## src/rtl/axi4lite_reg_slave_if.sv

```systemverilog
// axi4lite_reg_slave_if: AXI4-Lite bus bundle with master and slave views
interface axi4lite_reg_slave_if #(
  parameter int DATA_WIDTH = 32,
  parameter int ADDR_WIDTH = 32
);
  logic                    awvalid;
  logic                    awready;
  logic [ADDR_WIDTH-1:0]   awaddr;
  logic [2:0]              awprot;
  logic                    wvalid;
  logic                    wready;
  logic [DATA_WIDTH-1:0]   wdata;
  logic [DATA_WIDTH/8-1:0] wstrb;
  logic                    bvalid;
  logic                    bready;
  logic [1:0]              bresp;
  logic                    arvalid;
  logic                    arready;
  logic [ADDR_WIDTH-1:0]   araddr;
  logic [2:0]              arprot;
  logic                    rvalid;
  logic                    rready;
  logic [DATA_WIDTH-1:0]   rdata;
  logic [1:0]              rresp;
  modport master (
    output awvalid, awaddr, awprot, wvalid, wdata, wstrb, bready, arvalid, araddr, arprot, rready,
    input  awready, wready, bvalid, bresp, arready, rvalid, rdata, rresp
  );
  modport slave (
    input  awvalid, awaddr, awprot, wvalid, wdata, wstrb, bready, arvalid, araddr, arprot, rready,
    output awready, wready, bvalid, bresp, arready, rvalid, rdata, rresp
  );
endinterface

```

## src/rtl/axi4lite_reg_slave.sv

```systemverilog
// axi4lite_reg_slave: AXI4-Lite CSR bank with byte strobes, read-only status slots and SLVERR decode
module axi4lite_reg_slave #(
  parameter int                    DATA_WIDTH = 32,
  parameter int                    ADDR_WIDTH = 32,
  parameter int                    NUM_REGS   = 16,
  parameter logic [NUM_REGS-1:0]   RO_MASK    = '0,
  parameter logic [DATA_WIDTH-1:0] RESET_VAL  = '0
) (
  input  logic                           clk,
  input  logic                           reset,
  axi4lite_reg_slave_if.slave            s,
  output logic [NUM_REGS*DATA_WIDTH-1:0] reg_out,
  input  logic [NUM_REGS*DATA_WIDTH-1:0] hw_in,
  output logic [NUM_REGS-1:0]            wr_pulse
);
  localparam int SW  = DATA_WIDTH / 8;
  localparam int LSB = $clog2(SW);
  localparam int IW  = $clog2(NUM_REGS);
  localparam int NP  = 1 << IW;
  localparam logic [NP-1:0] RO_EXT = NP'(RO_MASK);
  typedef enum logic [1:0] {W_IDLE, W_HAVE_AW, W_HAVE_W, W_RESP} wstate_t;
  typedef enum logic {R_IDLE, R_RESP} rstate_t;
  wstate_t ws, ws_n;
  rstate_t rs, rs_n;
  logic [DATA_WIDTH-1:0] regs [NUM_REGS];
  logic [ADDR_WIDTH-1:0] aw_buf, aw_eff;
  logic [DATA_WIDTH-1:0] w_buf, w_eff, rd_val;
  logic [SW-1:0]         s_buf, s_eff;
  logic [IW-1:0]         w_idx, r_idx;
  logic                  aw_hs, w_hs, ar_hs, commit, w_err, r_err;
  logic                  unused;
  // Index field past NUM_REGS or any set bit above it is a decode miss.
  function automatic logic oor(input logic [ADDR_WIDTH-1:0] a);
    return int'(a[LSB +: IW]) >= NUM_REGS || |(a >> (LSB + IW));
  endfunction
  assign aw_hs  = s.awvalid && s.awready;
  assign w_hs   = s.wvalid && s.wready;
  assign ar_hs  = s.arvalid && s.arready;
  assign aw_eff = ws == W_HAVE_AW ? aw_buf : s.awaddr;
  assign w_eff  = ws == W_HAVE_W ? w_buf : s.wdata;
  assign s_eff  = ws == W_HAVE_W ? s_buf : s.wstrb;
  assign w_idx  = aw_eff[LSB +: IW];
  assign r_idx  = s.araddr[LSB +: IW];
  assign w_err  = oor(aw_eff) || RO_EXT[w_idx];
  assign r_err  = oor(s.araddr);
  assign commit = ws != W_RESP && ws_n == W_RESP;
  assign unused = ^{s.awprot, s.arprot};
  for (genvar i = 0; i < NUM_REGS; i++) begin : g_out
    assign reg_out[i*DATA_WIDTH +: DATA_WIDTH] = regs[i];
  end
  always_ff @(posedge clk or posedge reset) begin
    if (reset) begin
      ws <= W_IDLE;
      rs <= R_IDLE;
    end else begin
      ws <= ws_n;
      rs <= rs_n;
    end
  end
  always_comb begin
    ws_n = ws;
    case (ws)
      W_IDLE:    ws_n = aw_hs && w_hs ? W_RESP : aw_hs ? W_HAVE_AW : w_hs ? W_HAVE_W : W_IDLE;
      W_HAVE_AW: ws_n = w_hs ? W_RESP : W_HAVE_AW;
      W_HAVE_W:  ws_n = aw_hs ? W_RESP : W_HAVE_W;
      default:   ws_n = s.bready ? W_IDLE : W_RESP;
    endcase
    rs_n = rs == R_IDLE ? (ar_hs ? R_RESP : R_IDLE) : (s.rready ? R_IDLE : R_RESP);
  end
  always_comb begin
    s.awready = ws == W_IDLE || ws == W_HAVE_W;
    s.wready  = ws == W_IDLE || ws == W_HAVE_AW;
    s.bvalid  = ws == W_RESP;
    s.arready = rs == R_IDLE;
    s.rvalid  = rs == R_RESP;
  end
  always_comb begin
    rd_val = '0;
    for (int i = 0; i < NUM_REGS; i++)
      if (r_idx == IW'(i)) rd_val = RO_MASK[i] ? hw_in[i*DATA_WIDTH +: DATA_WIDTH] : regs[i];
  end
  always_ff @(posedge clk or posedge reset) begin
    if (reset) begin
      aw_buf   <= '0;
      w_buf    <= '0;
      s_buf    <= '0;
      wr_pulse <= '0;
      s.bresp  <= 2'b00;
      s.rdata  <= '0;
      s.rresp  <= 2'b00;
      for (int i = 0; i < NUM_REGS; i++) regs[i] <= RESET_VAL;
    end else begin
      wr_pulse <= '0;
      if (aw_hs) aw_buf <= s.awaddr;
      if (w_hs) begin
        w_buf <= s.wdata;
        s_buf <= s.wstrb;
      end
      if (commit) s.bresp <= w_err ? 2'b10 : 2'b00;
      if (ar_hs) begin
        s.rdata <= r_err ? '0 : rd_val;
        s.rresp <= r_err ? 2'b10 : 2'b00;
      end
      for (int i = 0; i < NUM_REGS; i++)
        if (commit && !w_err && w_idx == IW'(i)) begin
          wr_pulse[i] <= 1'b1;
          for (int b = 0; b < SW; b++)
            if (s_eff[b]) regs[i][8*b +: 8] <= w_eff[8*b +: 8];
        end
    end
  end
endmodule

```

## src/flat_wrapper.sv

```systemverilog
// flat-port wrapper written by rule: the top's interface ports become plain ports
module axi4lite_reg_slave_flat 
#(
  parameter int                    DATA_WIDTH = 32,
  parameter int                    ADDR_WIDTH = 32,
  parameter int                    NUM_REGS   = 16,
  parameter logic [NUM_REGS-1:0]   RO_MASK    = '0,
  parameter logic [DATA_WIDTH-1:0] RESET_VAL  = '0
)
  (clk, reset, reg_out, hw_in, wr_pulse, s_awvalid, s_awaddr, s_awprot, s_wvalid, s_wdata, s_wstrb, s_bready, s_arvalid, s_araddr, s_arprot, s_rready, s_awready, s_wready, s_bvalid, s_bresp, s_arready, s_rvalid, s_rdata, s_rresp);
  axi4lite_reg_slave_if #(.DATA_WIDTH(DATA_WIDTH), .ADDR_WIDTH(ADDR_WIDTH)) s_i ();
  input  logic clk;
  input  logic reset;
  output logic [NUM_REGS*DATA_WIDTH-1:0] reg_out;
  input  logic [NUM_REGS*DATA_WIDTH-1:0] hw_in;
  output logic [NUM_REGS-1:0] wr_pulse;
  input wire logic [$bits(s_i.awvalid)-1:0] s_awvalid;
  input wire logic [$bits(s_i.awaddr)-1:0] s_awaddr;
  input wire logic [$bits(s_i.awprot)-1:0] s_awprot;
  input wire logic [$bits(s_i.wvalid)-1:0] s_wvalid;
  input wire logic [$bits(s_i.wdata)-1:0] s_wdata;
  input wire logic [$bits(s_i.wstrb)-1:0] s_wstrb;
  input wire logic [$bits(s_i.bready)-1:0] s_bready;
  input wire logic [$bits(s_i.arvalid)-1:0] s_arvalid;
  input wire logic [$bits(s_i.araddr)-1:0] s_araddr;
  input wire logic [$bits(s_i.arprot)-1:0] s_arprot;
  input wire logic [$bits(s_i.rready)-1:0] s_rready;
  output wire logic [$bits(s_i.awready)-1:0] s_awready;
  output wire logic [$bits(s_i.wready)-1:0] s_wready;
  output wire logic [$bits(s_i.bvalid)-1:0] s_bvalid;
  output wire logic [$bits(s_i.bresp)-1:0] s_bresp;
  output wire logic [$bits(s_i.arready)-1:0] s_arready;
  output wire logic [$bits(s_i.rvalid)-1:0] s_rvalid;
  output wire logic [$bits(s_i.rdata)-1:0] s_rdata;
  output wire logic [$bits(s_i.rresp)-1:0] s_rresp;
  assign s_i.awvalid = s_awvalid;
  assign s_i.awaddr = s_awaddr;
  assign s_i.awprot = s_awprot;
  assign s_i.wvalid = s_wvalid;
  assign s_i.wdata = s_wdata;
  assign s_i.wstrb = s_wstrb;
  assign s_i.bready = s_bready;
  assign s_i.arvalid = s_arvalid;
  assign s_i.araddr = s_araddr;
  assign s_i.arprot = s_arprot;
  assign s_i.rready = s_rready;
  assign s_awready = s_i.awready;
  assign s_wready = s_i.wready;
  assign s_bvalid = s_i.bvalid;
  assign s_bresp = s_i.bresp;
  assign s_arready = s_i.arready;
  assign s_rvalid = s_i.rvalid;
  assign s_rdata = s_i.rdata;
  assign s_rresp = s_i.rresp;
  axi4lite_reg_slave #(.DATA_WIDTH(DATA_WIDTH), .ADDR_WIDTH(ADDR_WIDTH), .NUM_REGS(NUM_REGS), .RO_MASK(RO_MASK), .RESET_VAL(RESET_VAL)) u_core (.clk(clk), .reset(reset), .s(s_i), .reg_out(reg_out), .hw_in(hw_in), .wr_pulse(wr_pulse));
endmodule
```

## config.mk

```make
export PLATFORM = ihp-sg13g2
export DESIGN_NAME = axi4lite_reg_slave_flat
export DESIGN_NICKNAME = d
export VERILOG_FILES = /design/src/rtl/axi4lite_reg_slave_if.sv /design/src/rtl/axi4lite_reg_slave.sv /design/src/flat_wrapper.sv
export SDC_FILE = /design/constraint.sdc
export NUM_CORES = 2
export LEC_CHECK = 0
export CAP_MARGIN = 10
export CELL_PAD_IN_SITES_DETAIL_PLACEMENT = 0
export CELL_PAD_IN_SITES_GLOBAL_PLACEMENT = 2
export CORE_MARGIN = 20
export CORE_UTILIZATION = 25
export CTS_CLUSTER_DIAMETER = 80
export CTS_CLUSTER_SIZE = 4
export DETAILED_ROUTE_END_ITERATION = 10
export DONT_BUFFER_PORTS = 1
export PLACE_DENSITY = 0.58
export SETUP_SLACK_MARGIN = 0.05
export SYNTH_ARGS = -nofsm -noshare
export SYNTH_HDL_FRONTEND = slang
export SYNTH_SLANG_ARGS = --single-unit
```

## constraint.sdc

```tcl
create_clock -name clk -period 11.3 [get_ports clk]
set_input_delay 1.13 -clock clk [delete_from_list [all_inputs] [get_ports clk]]
set_output_delay 1.13 -clock clk [all_outputs]
set_load 0.02 [all_outputs]
```

Word level (Yosys, flattened, before mapping)

Memories as Yosys holds them, arrays and structs flattened.
Index checks and enable logic that the tools add are counted.

Reduce and logical (&&, ||, !) cells: 95
Mux-type cells: 49
Order comparisons: 1
Bitwise logic cells: 1
Eq/ne operators: 35

Operator list:

| operator           | number |
|---|---|
| $mux 32            | 19 |
| $reduce_and 2->1   | 64 |
| $eq 4x4->1 const B | 16 |
| $reduce_or 26->1   | 2 |
| $eq 4x3->1 const B | 8 |
| $logic_and 1x1->1  | 22 |
| $mux 1             | 21 |
| $eq 4x2->1 const B | 4 |
| $mux 2             | 7 |
| $eq 4x1->1 const B | 2 |
| $logic_not 4->1    | 2 |
| $eq 2x2->1 const B | 3 |
| $pmux 2 s3         | 1 |
| $lt 4x5->1 const B | 1 |
| $mux 4             | 1 |
| $logic_or 1x1->1   | 3 |
| $eq 2x1->1 const B | 1 |
| $logic_not 2->1    | 1 |
| $ne 2x2->1 const B | 1 |
| $logic_not 1->1    | 1 |
| $not 1->1          | 1 |

Register bits after elaboration: 635
Output and inout port bits: 569
ROM bits: 16
Memories: 1

Memories:

| memory          | words | width | read ports | clocked after Yosys merged registers in | wr ports | RTL line                 | source |
|---|---|---|---|---|---|---|---|
| (no name shown) | 16    | 1     | 1          | 0                                       | 0        | axi4lite_reg_slave.sv:44 | `assign w_err = oor(aw_eff) \|\| RO_EXT[w_idx];` |

Depth between registers and ports, before layout

Depth in word-level cells: 18
Mapped depth: 14
Gate-level depth less buffers: 6

Worst setup path before layout

OpenSTA, ideal clock, no wires.

Path kind: input to register
Start point: input s_awaddr[26]
End point: register u_core.regs, in the netlist u_core.reg_out[167]
Data required time: 11.170 ns
Stages on the path: 10
Setup slack: 8.973 ns
Data arrival time: 2.197 ns
Cell sequence: nor4_1 > and3_1 > a22oi_1 > buf_4 > buf_16 > buf_16 > or4_2 > buf_8 > buf_8 > o21ai_1

Cells in the longest elaborated chain, start to end: 7

RTL lines:

| item                           | RTL line                  | source |
|---|---|---|
| start: declaration             | flat_wrapper.sv:18        | `input wire logic [$bits(s_i.awaddr)-1:0] s_awaddr;` |
| $mux 32                        | axi4lite_reg_slave.sv:39  | `assign aw_eff = ws == W_HAVE_AW ? aw_buf : s.awaddr;` |
| $reduce_or 26->1               | axi4lite_reg_slave.sv:34  | `return int'(a[LSB +: IW]) >= NUM_REGS \|\| \|(a >> (LSB + IW));` |
| $logic_or 1x1->1               | axi4lite_reg_slave.sv:44  |  |
| $logic_not 1->1                | axi4lite_reg_slave.sv:105 | `if (commit && !w_err && w_idx == IW'(i)) begin` |
| $logic_and 1x1->1 (2 in a row) | axi4lite_reg_slave.sv:105 |  |
| $reduce_and 2->1 (no line)     | n/a                       |  |
| end signal: indexed assignment | axi4lite_reg_slave.sv:108 | `if (s_eff[b]) regs[i][8*b +: 8] <= w_eff[8*b +: 8];` |
| end: declaration               | axi4lite_reg_slave.sv:25  | `logic [DATA_WIDTH-1:0] regs [NUM_REGS];` |

Every way passes these cells.
A chain may end at the register's enable or synchronous reset.

Worst setup path in the final report

Start point: input s_araddr[3]
End point: register u_core.s.rdata[0] (netlist name)

Cells in the longest elaborated chain, start to end: 18
Elaborated cells on any way between the ends: 33
Those cells by class: eq/ne: 15; mux: 17; reduce/logical: 1

RTL lines:

| item                  | RTL line                  | source |
|---|---|---|
| start: declaration    | flat_wrapper.sv:25        | `input wire logic [$bits(s_i.araddr)-1:0] s_araddr;` |
| $logic_not 4->1       | axi4lite_reg_slave.sv:80  | `if (r_idx == IW'(i)) rd_val = RO_MASK[i] ? hw_in[i*DATA_WIDTH +: DATA_WIDTH] : regs[i];` |
| $mux 32 (15 in a row) | axi4lite_reg_slave.sv:80  |  |
| $mux 32 *             | axi4lite_reg_slave.sv:80  |  |
| $mux 32 *             | axi4lite_reg_slave.sv:101 | `s.rdata <= r_err ? '0 : rd_val;` |

Every way passes the cells marked *; elsewhere a longest branch is shown, timed or not.

==> flow_metrics.tcl <==
set metrics [dict create \
    status "finished, violations left" \
    violations "fanout limit" \
    die_area_um2 259900 \
    ys_types 42 \
    p_leak_nw 10210 \
    cts_buffers 209 \
    clockRootBuffer "buf_16" \
    htree_num_levels 5 \
    fmax_mhz 286.1 \
    cts_resized 0 \
    setup.worst_path.class "primary input to register" \
    wl_per_cell_um 69.34 \
    final_common_cell "dfrbpq_1" \
    antenna_left 0 \
    metal4WireLength_mm 5.650 \
    hold_path_end "u_core.s_buf[1]$_DFFE_PP0P_" \
    nNetsFinal 3805 \
    postSynthAreaPerCell_um2 18.82 \
    grt_pass1_wl_mm 280.3 \
    critPathMaxFanout 52 \
    grt_max_degree 53 \
    drt-metal2-wl_mm 93.79 \
    finClkSkew_ns 0.08889 \
    drt_iter0_markers 1513 \
    finalHoldViolations 0 \
    rows 123 \
    grt.overflow.total 0 \
    cts.sinks 631 \
    synthMuxAreaShare 0.04048 \
    dr.pass1.iters 4 \
    fin_crit_sh 0.3093 \
    hold_path_depth 2 \
    synthesis.area_um2 55190 \
    cts_setup_buffers 0 \
    rrSetupSlack_ns 8.23 \
    vias 23970 \
    postSynthCellCount 2933 \
    period_minus_slack_ns 3.495 \
    tightestPinTransition_ns 1.392 \
    yosys_warnings 1 \
    ys_ff_latch 631 \
    synth-simple-area-share 0.1514 \
    critical_path.startpoint_type "primary input" \
    synth_comb_area_leader "simple AND/OR/NAND/NOR gates" \
    power_mw 7.511 \
    report.final.slew_viol_count 0 \
    max-slew-margin-rel 0.4449 \
    arrival_ns 3.82 \
    cp.required_ns 11.62 \
    holdWs_ns 0.2988 \
    wl_mm 220.9 \
    rsz0062_at_grt "false" \
    clockBufferDepth 4 \
    layout_common_cells "dfrbpq_1, nand2_1, o21ai_1, buf_1, buf_16" \
    grt.total_usage 0.1063 \
    dp_hpwl_mm 176.0 \
    antenna_found_initial 0 \
    final_layout_size_suffix_gt1_frac 0.07915 \
    via_per_inst 7.526 \
    grt_pass1_vias 23464 \
    synth_compound_area_frac 0.1430 \
    synthXorXnorAreaFrac 0 \
    die_h_um 509.8 \
    min-delay-start "u_core.s_buf[1]$_DFFE_PP0P_" \
    crit_slowest_cell "nor2_1" \
    insertion_delay_ns 0.48 \
    clk_pin_slew_ns 0.02 \
    finalSetupViolCount 0 \
    seq_area_frac_synth 0.5602 \
    route.detailed.drc 0 \
    tns_ns 0 \
    ys.flop_type "dfrbpq_1" \
    power.density_nw_per_um2 121.4 \
    postCtsHoldBufs 0 \
    cp_cell_sequence "nand2b_1, nor2_1, buf_1, a22oi_1, nand4_1, nor3_1, o21ai_1" \
    worstHoldPathType "register to register" \
    metal3_length_mm 121.3 \
    portBuffers 0 \
    timing.rr.end "u_core.reg_out[122]$_DFFE_PP0P_" \
    peakVddDrop_mv 2.972 \
    place.gp.congestion 0.5681 \
    initial_core_util 0.2528 \
    drv_cap 0 \
    floorplan.tapcells 0 \
    drv_fanout 1 \
    cts_tree "done" \
    die_w_um 509.8 \
    crit_path_end_kind "register" \
    ioPinCount 1194 \
    core_um2 218300 \
    ff2ff_path_depth 13 \
    critPathMaxStageDelay_ns 0.82 \
    reg2reg_from "u_core.ws[1]$_DFF_PP0_" \
    syn_to_final_growth_pct 12.09 \
]
[metal layers]
metal / share of wire / up-vias / track usage
Metal5: 0.00063 / - / 0
Metal4: 0.026 / 13 / 0.001770
Metal3: 0.55 / 526 / 0.2107
Metal2: 0.42 / 12230 / 0.2115
Metal1: - / 11201 / -
[how the worst max path moves through the flow]
stage	from	end	depth (start not counted)
detailed placement	s_araddr[3]	u_core.s.rdata[0]$_DFFE_PP0P_	7
CTS	s_araddr[3]	u_core.s.rdata[0]$_DFFE_PP0P_	7
finish	s_araddr[3]	u_core.s.rdata[0]$_DFFE_PP0P_	7
floorplan	reset	u_core.aw_buf[10]$_DFFE_PP0P_	1
global placement	s_araddr[3]	u_core.s.rdata[0]$_DFFE_PP0P_	7
global route	s_araddr[3]	u_core.s.rdata[0]$_DFFE_PP0P_	7
[sequential cells by signal, summed over array words and instances (netlist names)]
register / cells
u_core.s_buf: 4
u_core.ws: 2
u_core.aw_buf: 30
u_core.wr_pulse: 16
u_core.s.rresp: 1
u_core.s.bresp: 1
u_core.s.rdata: 32
u_core.reg_out: 512
u_core.w_buf: 32
u_core.s.rvalid: 1
[cells in the mapped netlist (2+ instances only)]
master         number  area share
mux4_1              3      0.0021
a21o_1              2     0.00046
nand3b_1            2     0.00046
buf_2              82       0.013
nand2b_2            5      0.0013
nor3_1             17      0.0028
nand2_2            14      0.0028
nand3_1            31      0.0051
and4_1              4      0.0011
buf_16             29       0.024
nor2_2              2     0.00039
or2_1              23      0.0038
nand4_1            27      0.0053
buf_4              90       0.024
dlygate4sd1_1       2     0.00053
nor2_1             61      0.0080
mux2_1            108       0.036
or4_1              61       0.016
o21ai_1           571       0.094
mux2_2              8      0.0029
a21oi_1            51      0.0084
nand2_1           582       0.077
buf_1              78       0.010
buf_8              73       0.031
a221oi_1            6      0.0016
or4_2               4      0.0012
and3_1              7      0.0016
nor2b_1            18      0.0030
nor4_1             27      0.0053
dfrbpq_1          631        0.56
and2_1             58      0.0095
nand2b_1           34      0.0056
a22oi_1           197       0.039
inv_1              17      0.0017
[worst max-delay path: cells and delay by family]
kind	cells	cell delay, ns
buffers and inverters	1	0.61
AO/OA/AOI/OAI	2	0.36
AND/OR/NAND/NOR	4	1.66
[logic make-up (layout without fill, tap and decap cells)]
family                 Yosys count  count (layout)
AOI/OAI and AO/OA              827             827
buffers and inverters          372             622
DFF                            631             631
muxes                          119             119
other                            1               3
and+or+nand+nor                983             983
[area by class of cell]
type / count / area [µm²]
inverters: 18 / 101.6
multi-input cells: 1929 / 18490
clock inverters: 6 / 38.10
repair buffers: 389 / 2823
diodes: 1 / 5.443
clock buffers: 209 / 9480
tie cells: 2 / 14.52
fillers: 14365 / 156400
flip-flops and latches: 631 / 30910
[power breakdown]
part           total, mW  switching (mW)  internal (mW)
logic              0.579           0.413          0.165
clock network       3.70            1.00           2.68
registers           3.24          0.0448           3.19
[per-stage QoR]
stage | instance area, µm² | worst slack, ns | std cells | util
after floorplan | 55200 | 4.645 | 2934 | -
after global placement | 52340 | 6.527 | 2969 | 0.2398
after detailed placement | 52340 | 6.802 | 2969 | 0.2398
after CTS | 61850 | 7.392 | 3184 | 0.2834
after global routing | 61850 | 7.470 | 3184 | 0.2834
final | 61860 | 7.805 | 3185 | 0.2834
(Power assumes the default switching activity.)
